File: config.mk
export PLATFORM = ihp-sg13g2
export DESIGN_NAME = apb_seq_master_flat
export DESIGN_NICKNAME = d
export VERILOG_FILES = /design/src/rtl/apb_seq_pkg.sv /design/src/rtl/apb_seq_master_if.sv /design/src/rtl/apb_seq_wdog.sv /design/src/rtl/apb_seq_master.sv /design/src/flat_wrapper.sv
export SDC_FILE = /design/constraint.sdc
export NUM_CORES = 1
export LEC_CHECK = 0
export BUFFER_PORTS_ARGS = -buffer_cell sg13g2_buf_2
export CAP_MARGIN = 20
export CORE_MARGIN = 22
export CORE_UTILIZATION = 30
export CTS_BUF_LIST = sg13g2_buf_8
export DETAILED_ROUTE_END_ITERATION = 12
export GPL_TIMING_DRIVEN = 0
export PLACE_DENSITY = 0.48
export SLEW_MARGIN = 20
export SYNTH_ARGS = -nofsm -noshare
export SYNTH_HDL_FRONTEND = slang
export SYNTH_HIERARCHICAL = 1
export SYNTH_SLANG_ARGS = --single-unit
File: constraint.sdc
create_clock -name SYSCLK_apb -period 2.43 [get_ports SYSCLK_apb]
set_clock_uncertainty 0.05 [all_clocks]
set_input_delay 0.3645 -clock SYSCLK_apb [delete_from_list [all_inputs] [get_ports SYSCLK_apb]]
set_output_delay 0.3645 -clock SYSCLK_apb [all_outputs]
set_load 0.1 [all_outputs]
File: src/rtl/apb_seq_pkg.sv
// Shared types for the APB sequencing master: FSM states, command op codes
// and response error codes.
package apb_seq_pkg;

  typedef enum logic [2:0] {
    IDLE   = 3'd0,
    SETUP  = 3'd1,
    ACCESS = 3'd2,
    GAP    = 3'd3,
    RESP   = 3'd4
  } state_e;

  typedef enum logic [1:0] {
    OP_READ  = 2'b00,
    OP_WRITE = 2'b01,
    OP_POLL  = 2'b10,
    OP_RSVD  = 2'b11
  } op_e;

  typedef enum logic [1:0] {
    ERR_OK      = 2'b00,
    ERR_SLVERR  = 2'b01,
    ERR_TIMEOUT = 2'b10,
    ERR_POLL    = 2'b11
  } err_e;

endpackage

File: src/rtl/apb_seq_master_if.sv
// Command, response and APB bus signals of the sequencing master.
// The master modport is the design's view, slave is the environment's view.
interface apb_seq_master_if #(
  parameter int ADDR_WIDTH = 8,
  parameter int DATA_WIDTH = 32
);
  logic                  cmd_valid;
  logic                  cmd_ready;
  logic [1:0]            cmd_op;
  logic [ADDR_WIDTH-1:0] cmd_addr;
  logic [DATA_WIDTH-1:0] cmd_wdata;
  logic [DATA_WIDTH-1:0] cmd_mask;

  logic                  rsp_valid;
  logic                  rsp_ready;
  logic [DATA_WIDTH-1:0] rsp_rdata;
  logic [1:0]            rsp_err;

  logic                  PSEL;
  logic                  PENABLE;
  logic                  PWRITE;
  logic [ADDR_WIDTH-1:0] PADDR;
  logic [DATA_WIDTH-1:0] PWDATA;
  logic [DATA_WIDTH-1:0] PRDATA;
  logic                  PREADY;
  logic                  PSLVERR;

  modport master (
    input  cmd_valid, cmd_op, cmd_addr, cmd_wdata, cmd_mask,
    output cmd_ready,
    output rsp_valid, rsp_rdata, rsp_err,
    input  rsp_ready,
    output PSEL, PENABLE, PWRITE, PADDR, PWDATA,
    input  PRDATA, PREADY, PSLVERR
  );

  modport slave (
    output cmd_valid, cmd_op, cmd_addr, cmd_wdata, cmd_mask,
    input  cmd_ready,
    input  rsp_valid, rsp_rdata, rsp_err,
    output rsp_ready,
    input  PSEL, PENABLE, PWRITE, PADDR, PWDATA,
    output PRDATA, PREADY, PSLVERR
  );
endinterface

File: src/rtl/apb_seq_wdog.sv
// Wait-cycle watchdog: counts ACCESS cycles with PREADY low and flags the
// cycle on which the count reaches TIMEOUT_CYCLES (0 disables it).
module apb_seq_wdog #(
  parameter int TIMEOUT_CYCLES = 255
) (
  input  logic SYSCLK_apb,
  input  logic PRESETN,
  input  logic load,
  input  logic count,
  output logic expire
);
  localparam int CW    = (TIMEOUT_CYCLES < 2) ? 1 : $clog2(TIMEOUT_CYCLES + 1);
  localparam int LIMIT = (TIMEOUT_CYCLES == 0) ? 0 : TIMEOUT_CYCLES - 1;

  logic [CW-1:0] wait_cnt;

  // expire fires on the wait cycle whose increment would reach the limit
  assign expire = (TIMEOUT_CYCLES != 0) && count && (wait_cnt == CW'(LIMIT));

  always_ff @(posedge SYSCLK_apb or negedge PRESETN) begin
    if (!PRESETN) begin
      wait_cnt <= '0;
    end else if (load) begin
      wait_cnt <= '0;
    end else if (count && !expire && (TIMEOUT_CYCLES != 0)) begin
      wait_cnt <= wait_cnt + 1'b1;
    end
  end
endmodule

File: src/rtl/apb_seq_master.sv
// Command-driven APB master: single read/write transfers and polled reads
// that repeat until (PRDATA & mask) == (wdata & mask) or POLL_MAX attempts.
module apb_seq_master
  import apb_seq_pkg::*;
#(
  parameter int ADDR_WIDTH     = 8,
  parameter int DATA_WIDTH     = 32,
  parameter int TIMEOUT_CYCLES = 255,
  parameter int POLL_MAX       = 1023
) (
  input logic              SYSCLK_apb,
  input logic              PRESETN,
  apb_seq_master_if.master bus
);
  state_e                state;
  op_e                   op_q;
  logic [DATA_WIDTH-1:0] wdata_q;
  logic [DATA_WIDTH-1:0] mask_q;
  logic [15:0]           poll_cnt;
  logic                  wd_load;
  logic                  wd_count;
  logic                  wd_expire;
  logic                  poll_hit;

  assign wd_load  = (state == SETUP);
  assign wd_count = (state == ACCESS) && !bus.PREADY;
  assign poll_hit = ((bus.PRDATA & mask_q) == (wdata_q & mask_q));

  apb_seq_wdog #(.TIMEOUT_CYCLES(TIMEOUT_CYCLES)) u_wdog (
    .SYSCLK_apb(SYSCLK_apb),
    .PRESETN   (PRESETN),
    .load      (wd_load),
    .count     (wd_count),
    .expire    (wd_expire)
  );

  always_ff @(posedge SYSCLK_apb or negedge PRESETN) begin
    if (!PRESETN) begin
      state         <= IDLE;
      op_q          <= OP_READ;
      wdata_q       <= '0;
      mask_q        <= '0;
      poll_cnt      <= '0;
      bus.cmd_ready <= 1'b0;
      bus.rsp_valid <= 1'b0;
      bus.rsp_rdata <= '0;
      bus.rsp_err   <= ERR_OK;
      bus.PSEL      <= 1'b0;
      bus.PENABLE   <= 1'b0;
      bus.PWRITE    <= 1'b0;
      bus.PADDR     <= '0;
      bus.PWDATA    <= '0;
    end else begin
      case (state)
        IDLE: begin
          if (bus.cmd_ready && bus.cmd_valid) begin
            bus.cmd_ready <= 1'b0;
            op_q          <= op_e'(bus.cmd_op);
            wdata_q       <= bus.cmd_wdata;
            mask_q        <= bus.cmd_mask;
            poll_cnt      <= 16'd1;
            if (bus.cmd_op == OP_RSVD) begin
              state         <= RESP;
              bus.rsp_valid <= 1'b1;
              bus.rsp_err   <= ERR_SLVERR;
              bus.rsp_rdata <= '0;
            end else begin
              state       <= SETUP;
              bus.PSEL    <= 1'b1;
              bus.PENABLE <= 1'b0;
              bus.PADDR   <= ADDR_WIDTH'(bus.cmd_addr);
              bus.PWRITE  <= (bus.cmd_op == OP_WRITE);
              bus.PWDATA  <= (bus.cmd_op == OP_WRITE) ? bus.cmd_wdata : '0;
            end
          end else begin
            bus.cmd_ready <= 1'b1;
          end
        end
        SETUP: begin
          state       <= ACCESS;
          bus.PENABLE <= 1'b1;
        end
        ACCESS: begin
          if (bus.PREADY) begin
            bus.PENABLE <= 1'b0;
            if (op_q == OP_POLL && !bus.PSLVERR && !poll_hit &&
                poll_cnt < 16'(POLL_MAX)) begin
              state    <= GAP;
              bus.PSEL <= 1'b0;
              poll_cnt <= poll_cnt + 16'd1;
            end else begin
              state         <= RESP;
              bus.PSEL      <= 1'b0;
              bus.rsp_valid <= 1'b1;
              bus.rsp_rdata <= (op_q == OP_WRITE) ? '0 : bus.PRDATA;
              if (bus.PSLVERR)
                bus.rsp_err <= ERR_SLVERR;
              else if (op_q == OP_POLL && !poll_hit)
                bus.rsp_err <= ERR_POLL;
              else
                bus.rsp_err <= ERR_OK;
            end
          end else if (wd_expire) begin
            state         <= RESP;
            bus.PSEL      <= 1'b0;
            bus.PENABLE   <= 1'b0;
            bus.rsp_valid <= 1'b1;
            bus.rsp_rdata <= '0;
            bus.rsp_err   <= ERR_TIMEOUT;
          end
        end
        GAP: begin
          state    <= SETUP;
          bus.PSEL <= 1'b1;
        end
        RESP: begin
          if (bus.rsp_ready) begin
            state         <= IDLE;
            bus.rsp_valid <= 1'b0;
            bus.cmd_ready <= 1'b1;
          end
        end
        default: state <= IDLE;
      endcase
    end
  end
endmodule

File: src/flat_wrapper.sv
// flat-port wrapper written by rule: the top's interface ports become plain ports
module apb_seq_master_flat import apb_seq_pkg::*;
#(
  parameter int ADDR_WIDTH     = 8,
  parameter int DATA_WIDTH     = 32,
  parameter int TIMEOUT_CYCLES = 255,
  parameter int POLL_MAX       = 1023
)
  (SYSCLK_apb, PRESETN, bus_cmd_valid, bus_cmd_op, bus_cmd_addr, bus_cmd_wdata, bus_cmd_mask, bus_cmd_ready, bus_rsp_valid, bus_rsp_rdata, bus_rsp_err, bus_rsp_ready, bus_PSEL, bus_PENABLE, bus_PWRITE, bus_PADDR, bus_PWDATA, bus_PRDATA, bus_PREADY, bus_PSLVERR);
  apb_seq_master_if #(.ADDR_WIDTH(ADDR_WIDTH), .DATA_WIDTH(DATA_WIDTH)) bus_i ();
  input logic SYSCLK_apb;
  input logic PRESETN;
  input wire logic [$bits(bus_i.cmd_valid)-1:0] bus_cmd_valid;
  input wire logic [$bits(bus_i.cmd_op)-1:0] bus_cmd_op;
  input wire logic [$bits(bus_i.cmd_addr)-1:0] bus_cmd_addr;
  input wire logic [$bits(bus_i.cmd_wdata)-1:0] bus_cmd_wdata;
  input wire logic [$bits(bus_i.cmd_mask)-1:0] bus_cmd_mask;
  output wire logic [$bits(bus_i.cmd_ready)-1:0] bus_cmd_ready;
  output wire logic [$bits(bus_i.rsp_valid)-1:0] bus_rsp_valid;
  output wire logic [$bits(bus_i.rsp_rdata)-1:0] bus_rsp_rdata;
  output wire logic [$bits(bus_i.rsp_err)-1:0] bus_rsp_err;
  input wire logic [$bits(bus_i.rsp_ready)-1:0] bus_rsp_ready;
  output wire logic [$bits(bus_i.PSEL)-1:0] bus_PSEL;
  output wire logic [$bits(bus_i.PENABLE)-1:0] bus_PENABLE;
  output wire logic [$bits(bus_i.PWRITE)-1:0] bus_PWRITE;
  output wire logic [$bits(bus_i.PADDR)-1:0] bus_PADDR;
  output wire logic [$bits(bus_i.PWDATA)-1:0] bus_PWDATA;
  input wire logic [$bits(bus_i.PRDATA)-1:0] bus_PRDATA;
  input wire logic [$bits(bus_i.PREADY)-1:0] bus_PREADY;
  input wire logic [$bits(bus_i.PSLVERR)-1:0] bus_PSLVERR;
  assign bus_i.cmd_valid = bus_cmd_valid;
  assign bus_i.cmd_op = bus_cmd_op;
  assign bus_i.cmd_addr = bus_cmd_addr;
  assign bus_i.cmd_wdata = bus_cmd_wdata;
  assign bus_i.cmd_mask = bus_cmd_mask;
  assign bus_cmd_ready = bus_i.cmd_ready;
  assign bus_rsp_valid = bus_i.rsp_valid;
  assign bus_rsp_rdata = bus_i.rsp_rdata;
  assign bus_rsp_err = bus_i.rsp_err;
  assign bus_i.rsp_ready = bus_rsp_ready;
  assign bus_PSEL = bus_i.PSEL;
  assign bus_PENABLE = bus_i.PENABLE;
  assign bus_PWRITE = bus_i.PWRITE;
  assign bus_PADDR = bus_i.PADDR;
  assign bus_PWDATA = bus_i.PWDATA;
  assign bus_i.PRDATA = bus_PRDATA;
  assign bus_i.PREADY = bus_PREADY;
  assign bus_i.PSLVERR = bus_PSLVERR;
  apb_seq_master #(.ADDR_WIDTH(ADDR_WIDTH), .DATA_WIDTH(DATA_WIDTH), .TIMEOUT_CYCLES(TIMEOUT_CYCLES), .POLL_MAX(POLL_MAX)) u_core (.SYSCLK_apb(SYSCLK_apb), .PRESETN(PRESETN), .bus(bus_i));
endmodule
Word level (Yosys, flattened, before mapping)
Cells that the tools add are included.
{"block": "classes", "n_addsub": 2, "reduce_logical": 28, "n_lt_le_gt_ge": 1, "bitwise_logic": 3, "n_eq_ne": 18, "muxes": 47}
{"cell": "2-to-1 mux 32 bit", "count": 7}
{"cell": "bitwise AND 32 bit", "count": 2}
{"cell": "case mux 32 bit (2 select lines)", "count": 1}
{"cell": "2-to-1 mux 16 bit", "count": 3}
{"cell": "equality test 32 bit", "count": 1}
{"cell": "case mux 16 bit (2 select lines)", "count": 1}
{"cell": "2-to-1 mux 3 bit", "count": 6}
{"cell": "adder 16 x 1 -> 16 bit (second input constant)", "count": 1}
{"cell": "less-than comparator 16 x 10 -> 1 bit (second input constant)", "count": 1}
{"cell": "2-to-1 mux 8 bit", "count": 2}
{"cell": "case mux 3 bit (5 select lines)", "count": 1}
{"cell": "2-to-1 mux 1 bit", "count": 14}
{"cell": "2-to-1 mux 2 bit", "count": 7}
{"cell": "AND reduction 4 bit", "count": 3}
{"cell": "case mux 1 bit (3 select lines)", "count": 3}
{"cell": "nonzero test 3 bit", "count": 3}
{"cell": "adder 8 x 1 -> 8 bit (second input constant)", "count": 1}
{"cell": "equality test 8 bit (second input constant)", "count": 1}
{"cell": "logical AND 1 bit", "count": 8}
{"cell": "inequality test 2 bit (second input constant)", "count": 4}
{"cell": "equality test 3 x 2 -> 1 bit (second input constant)", "count": 2}
{"cell": "inequality test 3 bit (second input constant)", "count": 2}
{"cell": "AND reduction 3 bit", "count": 2}
{"cell": "AND reduction 6 bit", "count": 1}
{"cell": "other kinds (13)", "count": 22}
{"block": "totals", "ff_bits": 172, "word_cells": 114, "input_bits": 112}

Depth between registers and ports, before layout
Gate-level depths: netlist of run 1.
{"block": "depth", "ltp_word": 9, "depth_mapped": 15, "mapped_depth_nobuf": 12}

By module
The synthesis of run 1 kept the hierarchy.
{"mod": "apb_seq_master", "area_per_inst_um2": 13007.4, "cells_per_inst": 610, "instances": 1}
{"mod": "apb_seq_wdog", "area_per_inst_um2": 714.9, "cells_per_inst": 41, "instances": 1}

Worst setup path after synthesis of run 1
OpenSTA, ideal clock, no wires.
{"block": "synth_timing", "kind": "register -> register", "from": "register u_core.state[2]", "to": "register u_core/bus.rsp_err[0] (netlist name)", "arrival_ps": 1658, "period_less_slack_ps": 1831, "setup_slack_ps": 599, "setup_ps": 123, "path_stages_with_launch": 15, "path_buffers": 5, "cell_sequence": "dfrbpq_1 buf_4 nor2_1 nand2_1 buf_8 buf_1 nor2_1 inv_1 nor4_1 or3_1 nand3_1 a21oi_2 buf_8 buf_16 o21ai_1"}
{"block": "synth_via", "elab_chain_len": 5, "word_cells_on_any_way": 11, "classes_between": "eq/ne: 5; mux: 1; reduce/logical: 5"}
{"element": "start: declaration", "line": "apb_seq_master.sv:15", "rtl": "state_e state;"}
{"element": "start signal: assignment", "line": "apb_seq_master.sv:39", "rtl": "state <= IDLE;"}
{"element": "start signal: assignment", "line": "apb_seq_master.sv:63", "rtl": "state <= RESP;"}
{"element": "start signal: assignment", "line": "apb_seq_master.sv:68", "rtl": "state <= SETUP;"}
{"element": "equality test 3 x 2 -> 1 bit", "line": "apb_seq_master.sv:26", "rtl": "assign wd_count = (state == ACCESS) && !bus.PREADY;"}
{"element": "logical AND 1 bit", "line": "apb_seq_master.sv:26"}
{"element": "net u_core.wd_count", "line": "apb_seq_master.sv:21", "rtl": "logic wd_count;"}
{"element": "logical AND 1 bit", "line": "apb_seq_wdog.sv:18", "rtl": "assign expire = (TIMEOUT_CYCLES != 0) && count && (wait_cnt == CW'(LIMIT));"}
{"element": "net u_core.wd_expire", "line": "apb_seq_master.sv:22", "rtl": "logic wd_expire;"}
{"element": "inequality test 3 bit (no line)"}
{"element": "AND reduction 5 bit (no line)"}
The timed path passes the listed nets, and every way through them passes these cells.
A chain may end at the register's enable or synchronous reset.

Worst setup path after layout of run 1
{"block": "layout_timing", "from": "register u_core.state[2]", "to": "register u_core/bus.rsp_rdata[26] (netlist name)"}
{"block": "layout_via", "elab_chain_len": 5, "word_cells_on_any_way": 11, "classes_between": "eq/ne: 5; mux: 1; reduce/logical: 5"}
{"element": "equality test 3 x 2 -> 1 bit", "line": "apb_seq_master.sv:26"}
{"element": "logical AND 1 bit", "line": "apb_seq_master.sv:26"}
{"element": "net u_core.wd_count", "line": "apb_seq_master.sv:21"}
{"element": "logical AND 1 bit", "line": "apb_seq_wdog.sv:18"}
{"element": "net u_core.wd_expire", "line": "apb_seq_master.sv:22"}
{"element": "inequality test 3 bit (no line)"}
{"element": "AND reduction 5 bit (no line)"}
The timed path passes the listed nets, and every way through them passes these cells.

==> qor_table.md, run 1 <==
| Result | Reported |
| --- | --- |
| CTS HTree Levels | 5 |
| Maximum number of pins on one net before global-route repair | 17 |
| First-pass GRT wire length | 51.9 mm |
| Total routed wirelength | 36.9 mm |
| Category of cells accounting for the largest share of critical-path delay | buffers and inverters |
| Period utilization | 88.9% |
| Worst Hold Class | in -> reg |
| Fraction of final layout cells with drive strength greater than 1 | 28.9% |
| Clock root buffer master | sg13g2_buf_8 |
| Top-level I/O count | 191 |
| DIE AREA | 66500 sq um |
| Placeable core region | 45200 sq um |
| Starting density of the core | 30.4% |
| Worst R2R Start | u_core/state[2] |
| RSZ-0062 raised after global routing | false |
| Critical path peak fanout | 8 |
| Hold Path Depth | 3 |
| DR vias | 5767 |
| Source of the worst hold timing path | bus_PRDATA[15] |
| Cell count after placement | 902 |
| Crit path capture type | flip-flop |
| Flops & latches, synth | 172 |
| Required arrival time at the worst endpoint | 2.56 ns |
| Core utilization of the finished layout | 38.1% |
| Initial antenna violation count | 0 |
| Number of instances in the synthesized netlist | 651 |
| Vias in the first global route | 6392 |
| Die Span X | 258 um |
| Max Slew Vio Count | 0 |
| Number of port buffers | 190 |
| TritonCTS sink count | 172 |
| Final setup vio count | 0 |
| Result of the run | complete, but fails checks |
| Number of tapcells | 0 |
| Synth area leaders | sg13g2_dfrbpq_1 (61%), sg13g2_mux2_1 (10%), sg13g2_o21ai_1 (3.9%), sg13g2_a22oi_1 (3.9%), sg13g2_xor2_1 (3.6%) |
| Total routing resource utilization after global routing | 7.29% |
| Pin slew with the least headroom to its limit | 0.411 ns |
| Max-capacitance violation count | 0 |
| Critical Setup Path Class | reg -> reg |
| Clock transition time at the flip-flop clock pins of the worst setup and hold paths | 0.03 ns |
| Layout net count | 1069 |
| Power Density | 723 nW/um^2 |
| Half-perimeter wire length of the detailed placement result | 29.6 mm |
| Number of nets with antenna violations after routing | 0 |
| Netlist Area Pre-Place | 13700 sq um |
| TritonRoute pass-1 iters | 4 |
| Maximum root-to-sink buffer count | 3 |
| Synth Net Count | 763 |
| TNS Setup | 0 ns |
| Leading area contributor after synthesis | sg13g2_dfrbpq_1 |
| Most common flop cell mapped by yosys | sg13g2_dfrbpq_1 |
| Failing checks | fanout limit |
| Crit-path cells | buf_4, buf_2, nor2_2, nand2_1, buf_8, buf_1, buf_4, nor2_2, inv_1, nor4_2, or3_1, nand3_1, a21oi_2, buf_8, buf_8, buf_16, buf_4, o21ai_1 |
| Average vias per placed instance | 5.96 |
| Overall power | 12.5 mW |
| DRC violation total after the first TritonRoute iteration | 217 |
| Max IR drop VDD | 6.00 mV |
| Capture point of the worst reg-to-reg path | u_core/bus.rsp_rdata[26] |
| Yosys top cell area share | 61.4% |
| Category of the worst setup path launch point | flip-flop |
| Post-Syn Area per Cell | 21.1 sq um |
| Layout overhead on the synthesized area | 25.6% |
| Die span in y | 258 um |
| Later-pin clock latency in the skew report | 0.31 ns |
| Buffers & Inverters on Critical Path | 10 |
| Number of max-fanout violations in the final report | 1 |
| Depth of the most critical reg-to-reg path | 18 |
| Yosys synthesis warning count | 5 |
| Slowest Stage Delay on Critical Path | 0.17 ns |
| Final instance count without filler cells | 967 |
| Sequential share of the synthesized area | 61.4% |
| Weighted congestion at the end of routability-driven global placement | 0.546 |
| Hold buffer count at CTS | 0 |
| Worst rel slew slack | 83.6% |
| Diodes inserted | 0 |
| Min-Delay Endpoint | u_core/bus.rsp_rdata[15] |
| TritonCTS clock tree | done |
| Reg-to-reg slack, setup | 0.27 ns |
| Site row count | 56 |
| Worst endpoint data arrival time | 2.29 ns |
| Number of design rule violations left after detail routing | 0 |
| Time the worst path needs with I/O delays and setup | 2.16 ns |
| Critical-path top delay cell | sg13g2_dfrbpq_1 |
| GRT overflow | 0 |
| Average wire length per cell after detail routing | 38.2 um |
| Cell leakage power | 1860 nW |
| Count of distinct cell types in the synthesized netlist | 34 |
| Number of buffers created by CTS | 49 |
| Final Hold Violating Endpoints | 0 |
| Peak Freq | 463 MHz |
[stage by stage]
stage               hold WS, ns  worst slack (ns)  instance area [sq um]
floorplan                 0.205             0.599                  13700
global placement          0.215            -0.572                  15400
detailed placement        0.217            -0.669                  15900
CTS                       0.165            0.0276                  17200
global route              0.159            0.0444                  17200
finish                    0.186             0.271                  17200
[cells by family (layout without fill, tap and decap cells)]
kind of cell              count (synthesis)  in the layout  synth area share (%)
and+or+nand+nor                         127            127                  8.67
AOI/OAI and AO/OA                       131            131                  9.56
DFF                                     172            172                  61.4
muxes                                    76             76                  10.0
xor gates and xnor gates                 36             36                  3.81
buffers and inverters                   109            425                  6.51
[state kept, by name, indices dropped and copies added, names as in the netlist]
| signal | cells |
|---|---|
| u_core/bus.PWDATA | 32 |
| u_core/op_q | 2 |
| u_core/bus.rsp_rdata | 32 |
| u_core/state | 3 |
| u_core/bus.PSEL | 1 |
| u_core/bus.PWRITE | 1 |
| u_core/bus.PENABLE | 1 |
| u_core/wdata_q | 32 |
| u_core/bus.rsp_valid | 1 |
| u_core/u_wdog/wait_cnt | 8 |
| u_core/mask_q | 32 |
| u_core/bus.rsp_err | 2 |
| u_core/poll_cnt | 16 |
| u_core/bus.PADDR | 8 |
| u_core/bus.cmd_ready | 1 |
[per-layer routing]
metal   routed length (um)  GRT usage, %  share of wire [%]  vias up
Metal1                   -             -                  -     3010
Metal4                 529             0                1.4        0
Metal3               17200          12.1                 46       54
Metal5                   0             0                  0        -
Metal2               19200          17.6                 52     2703
[worst max-delay path by stage]
stage / startpoint / end / slack, ns / depth (start not counted)
2_1_floorplan: u_core/state[2] / u_core/bus.rsp_err[0] / 0.60 / 14
3_3_place_gp: PRESETN / u_core/bus.PWDATA[9] / -0.57 / 1
3_5_place_dp: u_core/state[2] / u_core/bus.rsp_rdata[22] / -0.67 / 18
4_1_cts: u_core/state[2] / u_core/bus.rsp_err[0] / 0.03 / 18
5_1_grt: u_core/state[2] / u_core/bus.rsp_rdata[26] / 0.04 / 18
6_report: u_core/state[2] / u_core/bus.rsp_rdata[26] / 0.27 / 18
[cell type report]
type                       instances  area (sq um)
buffer                            35           490
clock buffer                      49          1160
clock inverter                    12          65.3
fill                            2832         28000
inverter                          74           403
multi-input combinational        370          4420
sequential                       172          8430
timing repair buffer             255          2280
[what timing repair did]
| item | in CTS | in global routing |
|---|---|---|
| pin swaps | 1 | 3 |
| setup endpoints to repair | 34 | 33 |
| resized for setup | 14 | 9 |
| setup buffers | 1 | 3 |
[power breakdown]
group	internal, mW	switching (mW)	total, mW
sequential	5.35	0.380	5.73
combinational	1.43	2.91	4.34
clock	1.49	0.887	2.38
total	8.27	4.18	12.5
[worst reg2reg max path, stage delays in order, from the launching register on]
cell and delay, ns:
sg13g2_dfrbpq_1 0.17, sg13g2_buf_4 0.07, sg13g2_buf_2 0.11, sg13g2_nor2_2 0.07
sg13g2_nand2_1 0.08, sg13g2_buf_8 0.10, sg13g2_buf_1 0.10, sg13g2_buf_4 0.12
sg13g2_nor2_2 0.07, sg13g2_inv_1 0.06, sg13g2_nor4_2 0.13, sg13g2_or3_1 0.15
sg13g2_nand3_1 0.10, sg13g2_a21oi_2 0.16, sg13g2_buf_8 0.12, sg13g2_buf_8 0.10
sg13g2_buf_16 0.08, sg13g2_buf_4 0.12, sg13g2_o21ai_1 0.07
[cell usage after synthesis, types with 2 or more instances]
library cell     count
sg13g2_a21oi_2       2
sg13g2_xnor2_1       2
sg13g2_buf_8         5
sg13g2_inv_1        74
sg13g2_buf_2         6
sg13g2_and2_1       11
sg13g2_nor3_1        2
sg13g2_nand4_1      10
sg13g2_nand2_1      17
sg13g2_nand3_1      39
sg13g2_mux2_1       76
sg13g2_or2_1         3
sg13g2_nor3_2        4
sg13g2_buf_4         4
sg13g2_nand2b_1      4
sg13g2_buf_1        17
sg13g2_nor2b_1       3
sg13g2_a21oi_1      15
sg13g2_dfrbpq_1    172
sg13g2_xor2_1       34
sg13g2_nand3b_1      4
sg13g2_a21o_1        4
sg13g2_or3_1         5
sg13g2_buf_16        3
sg13g2_o21ai_1      59
sg13g2_a22oi_1      49
sg13g2_nor2_1       20
[cell usage in the layout (no fill, tap or decap), types with 2 or more instances in the layout]
master,n
sg13g2_nand3b_1,4
sg13g2_mux2_1,76
sg13g2_nand2b_1,4
sg13g2_buf_2,198
sg13g2_a21oi_2,2
sg13g2_nand4_1,10
sg13g2_o21ai_1,59
sg13g2_or3_1,5
sg13g2_nor4_2,2
sg13g2_dfrbpq_1,172
sg13g2_buf_1,72
sg13g2_a21oi_1,15
sg13g2_or2_1,3
sg13g2_a22oi_1,49
sg13g2_nor3_2,4
sg13g2_xor2_1,34
sg13g2_nor2b_1,3
sg13g2_nand3_1,39
sg13g2_buf_4,10
sg13g2_buf_8,56
sg13g2_nor2_2,3
sg13g2_nand2_1,17
sg13g2_inv_1,86
sg13g2_xnor2_1,2
sg13g2_and2_1,11
sg13g2_a21o_1,4
sg13g2_buf_16,3
sg13g2_nor3_1,2
sg13g2_nor2_1,18
(Power assumes the default switching activity.)
==> run 2, diff against run 1 <==
- BUFFER_PORTS_ARGS: -buffer_cell sg13g2_buf_2 -> -buffer_cell sg13g2_buf_1
- CTS_CLUSTER_SIZE: default -> 5
==> run 2 against run 1 <==
  * The run still ends with fanout limit unresolved
  * Critical path depth stayed put
  * Flip-flop and latch count is the same
  * Sequential power hardly changed
  * Worst setup slack lost 0.081 ns
  * Clock-buffer cell count is the same
  * Combinational power shrank 4%
  * Critical endpoint is now u_core/bus.rsp_rdata[9]
  * Largest cell class unchanged
  * Largest power group unchanged
  * Highest routed layer unchanged
==> qor_table.md, run 2 (synthesis results as in run 1) <==
| Result | Reported |
| --- | --- |
| Category of the worst setup path launch point | flip-flop |
| Max-capacitance violation count | 0 |
| Clock root buffer master | sg13g2_buf_8 |
| Failing checks | fanout limit |
| Layout overhead on the synthesized area | 22.8% |
| Cell repeated most along the worst path | sg13g2_buf_4 |
| Critical-path top delay cell | sg13g2_dfrbpq_1 |
| Average wire length per cell after detail routing | 37.3 um |
| Worst rel slew slack | 81.1% |
| Time the worst path needs with I/O delays and setup | 2.24 ns |
| Fraction of final layout cells with drive strength greater than 1 | 9.12% |
| Most common cell after layout, fill and taps aside | sg13g2_buf_1 |
| Final setup vio count | 0 |
| Maximum number of pins on one net before global-route repair | 17 |
| Placeable core region | 45200 sq um |
| Layout net count | 1067 |
| Number of buffers created by CTS | 49 |
| Worst Hold Class | in -> reg |
| Most frequent cells in the layout | sg13g2_buf_1 (260), sg13g2_dfrbpq_1 (172), sg13g2_inv_1 (86), sg13g2_mux2_1 (76), sg13g2_o21ai_1 (59) |
| Crit-path cells | buf_4, buf_2, nor2_1, nand2_1, buf_8, buf_1, buf_4, nor2_2, inv_1, nor4_2, or3_1, nand3_1, a21oi_2, buf_8, buf_4, buf_16, buf_2, o21ai_1 |
| Sequential cell area | 8430 sq um |
| Diodes inserted | 0 |
| Power Density | 728 nW/um^2 |
| Clock transition time at the flip-flop clock pins of the worst setup and hold paths | 0.03 ns |
| RSZ-0062 raised after global routing | false |
| Die span in y | 258 um |
| Site row count | 56 |
| Total routing resource utilization after global routing | 7.17% |
| Number of design rule violations left after detail routing | 0 |
| Worst Hold Slack | 0.188 ns |
| Required arrival time at the worst endpoint | 2.57 ns |
| Area taken by multi-input logic gates | 4420 sq um |
| Starting density of the core | 30.4% |
| Pin slew with the least headroom to its limit | 0.473 ns |
| DR vias | 5704 |
| Summed area of non-filler cells in the final layout | 16800 sq um |
| Maximum root-to-sink buffer count | 3 |
| Number of port buffers | 190 |
| Total cell area at the placement stage | 15500 sq um |
| Period utilization | 92.2% |
| Max IR drop VDD | 9.28 mV |
| CTS HTree Levels | 5 |
| Critical Setup Path Class | reg -> reg |
| Cell leakage power | 1870 nW |
| GRT overflow | 0 |
| Number of max-fanout violations in the final report | 1 |
| TritonRoute pass-1 iters | 5 |
| TritonCTS sink count | 172 |
| Final Hold Violating Endpoints | 0 |
| Die Span X | 258 um |
| Worst endpoint data arrival time | 2.38 ns |
| DIE AREA | 66500 sq um |
| Half-perimeter wire length of the detailed placement result | 29.2 mm |
| Critical path peak fanout | 8 |
| Number of tapcells | 0 |
| TritonCTS clock tree | done |
| Initial antenna violation count | 0 |
| Slowest Stage Delay on Critical Path | 0.17 ns |
| Number of nets with antenna violations after routing | 0 |
| Later-pin clock latency in the skew report | 0.31 ns |
| Hold buffer count at CTS | 0 |
| Vias in the first global route | 6315 |
| Peak Freq | 446 MHz |
| Result of the run | complete, but fails checks |
| Count of filler cells inserted in the layout | 2843 |
| DRC violation total after the first TritonRoute iteration | 186 |
| First-pass GRT wire length | 51.0 mm |
| Total routed wirelength | 36.0 mm |
| Weighted congestion at the end of routability-driven global placement | 0.549 |
| Crit path capture type | flip-flop |
| Average vias per placed instance | 5.91 |
| Top-level I/O count | 191 |
| Max Slew Vio Count | 0 |
[run 2: cell count changes in the layout (fill, tap and decap cells not counted)]
cell and delta:
sg13g2_buf_2 -188, sg13g2_buf_1 +188, sg13g2_buf_8 -2, sg13g2_nor2_2 -1, sg13g2_nor2_1 +1
[run 2: cell type report]
| class | count | area share [%] |
|---|---|---|
| multi-input cells | 370 | 26.2 |
| plain buffers | 35 | 2.91 |
| repair buffers | 253 | 11.2 |
| clock buffers | 49 | 6.86 |
| clock inverters | 12 | 0.388 |
| inverters | 74 | 2.39 |
| flip-flops and latches | 172 | 50.0 |
[run 2: worst paths after layout]
kind	from	to	slack, ns	depth (start not counted)
min in group asynchronous	PRESETN	u_core/wdata_q[26]	0.40	2
worst max-delay path	u_core/state[2]	u_core/bus.rsp_rdata[9]	0.19	18
max in group asynchronous	PRESETN	u_core/poll_cnt[1]	1.01	5
worst max register to register	u_core/state[2]	u_core/bus.rsp_rdata[9]	0.19	18
worst min-delay path	bus_PRDATA[5]	u_core/bus.rsp_rdata[5]	0.19	3
worst min register to register	u_core/poll_cnt[13]	u_core/poll_cnt[13]	0.23	1
[run 2: worst max-delay path, delay by kind of cell, from the launching register on]
family | cells | cell delay, ns
buffers and inverters | 10 | 1.06
AND/OR/NAND/NOR | 6 | 0.64
AO/OA/AOI/OAI | 2 | 0.21
flip-flops | 1 | 0.17
[run 2: metal layers]
metal / global-route usage (%) / wire (um) / vias to the layer above
Metal1: - / - / 3011
Metal4: 0.0265 / 558 / 0
Metal2: 17.3 / 18500 / 2663
Metal5: 0 / 0 / -
Metal3: 11.9 / 16900 / 30
[run 2: through the flow]
stage	std cells	setup WS (ns)	power [mW]	utilization, %	setup TNS, ns
after floorplan	651	0.599	8.87	-	0
after global placement	841	-2.69	9.87	33.4	-452.41
after detailed placement	901	-0.691	9.94	34.4	-18.88
after CTS	963	0.0365	12.4	37.2	0
after global routing	965	0.000695	12.8	37.3	0
final	965	0.189	12.3	37.3	0
[run 2: what timing repair did]
item                                   in CTS  in global routing
endpoints found under the hold margin       0                  0
resized for setup                          14                  4
pin swaps                                   0                  3
setup buffers                               1                  2
cloned                                      0                  0
setup endpoints to repair                  34                 31
[run 2: power by group]
part           internal (mW)  switching, mW
registers               5.35          0.371
logic                   1.27           2.90
clock network           1.49          0.883
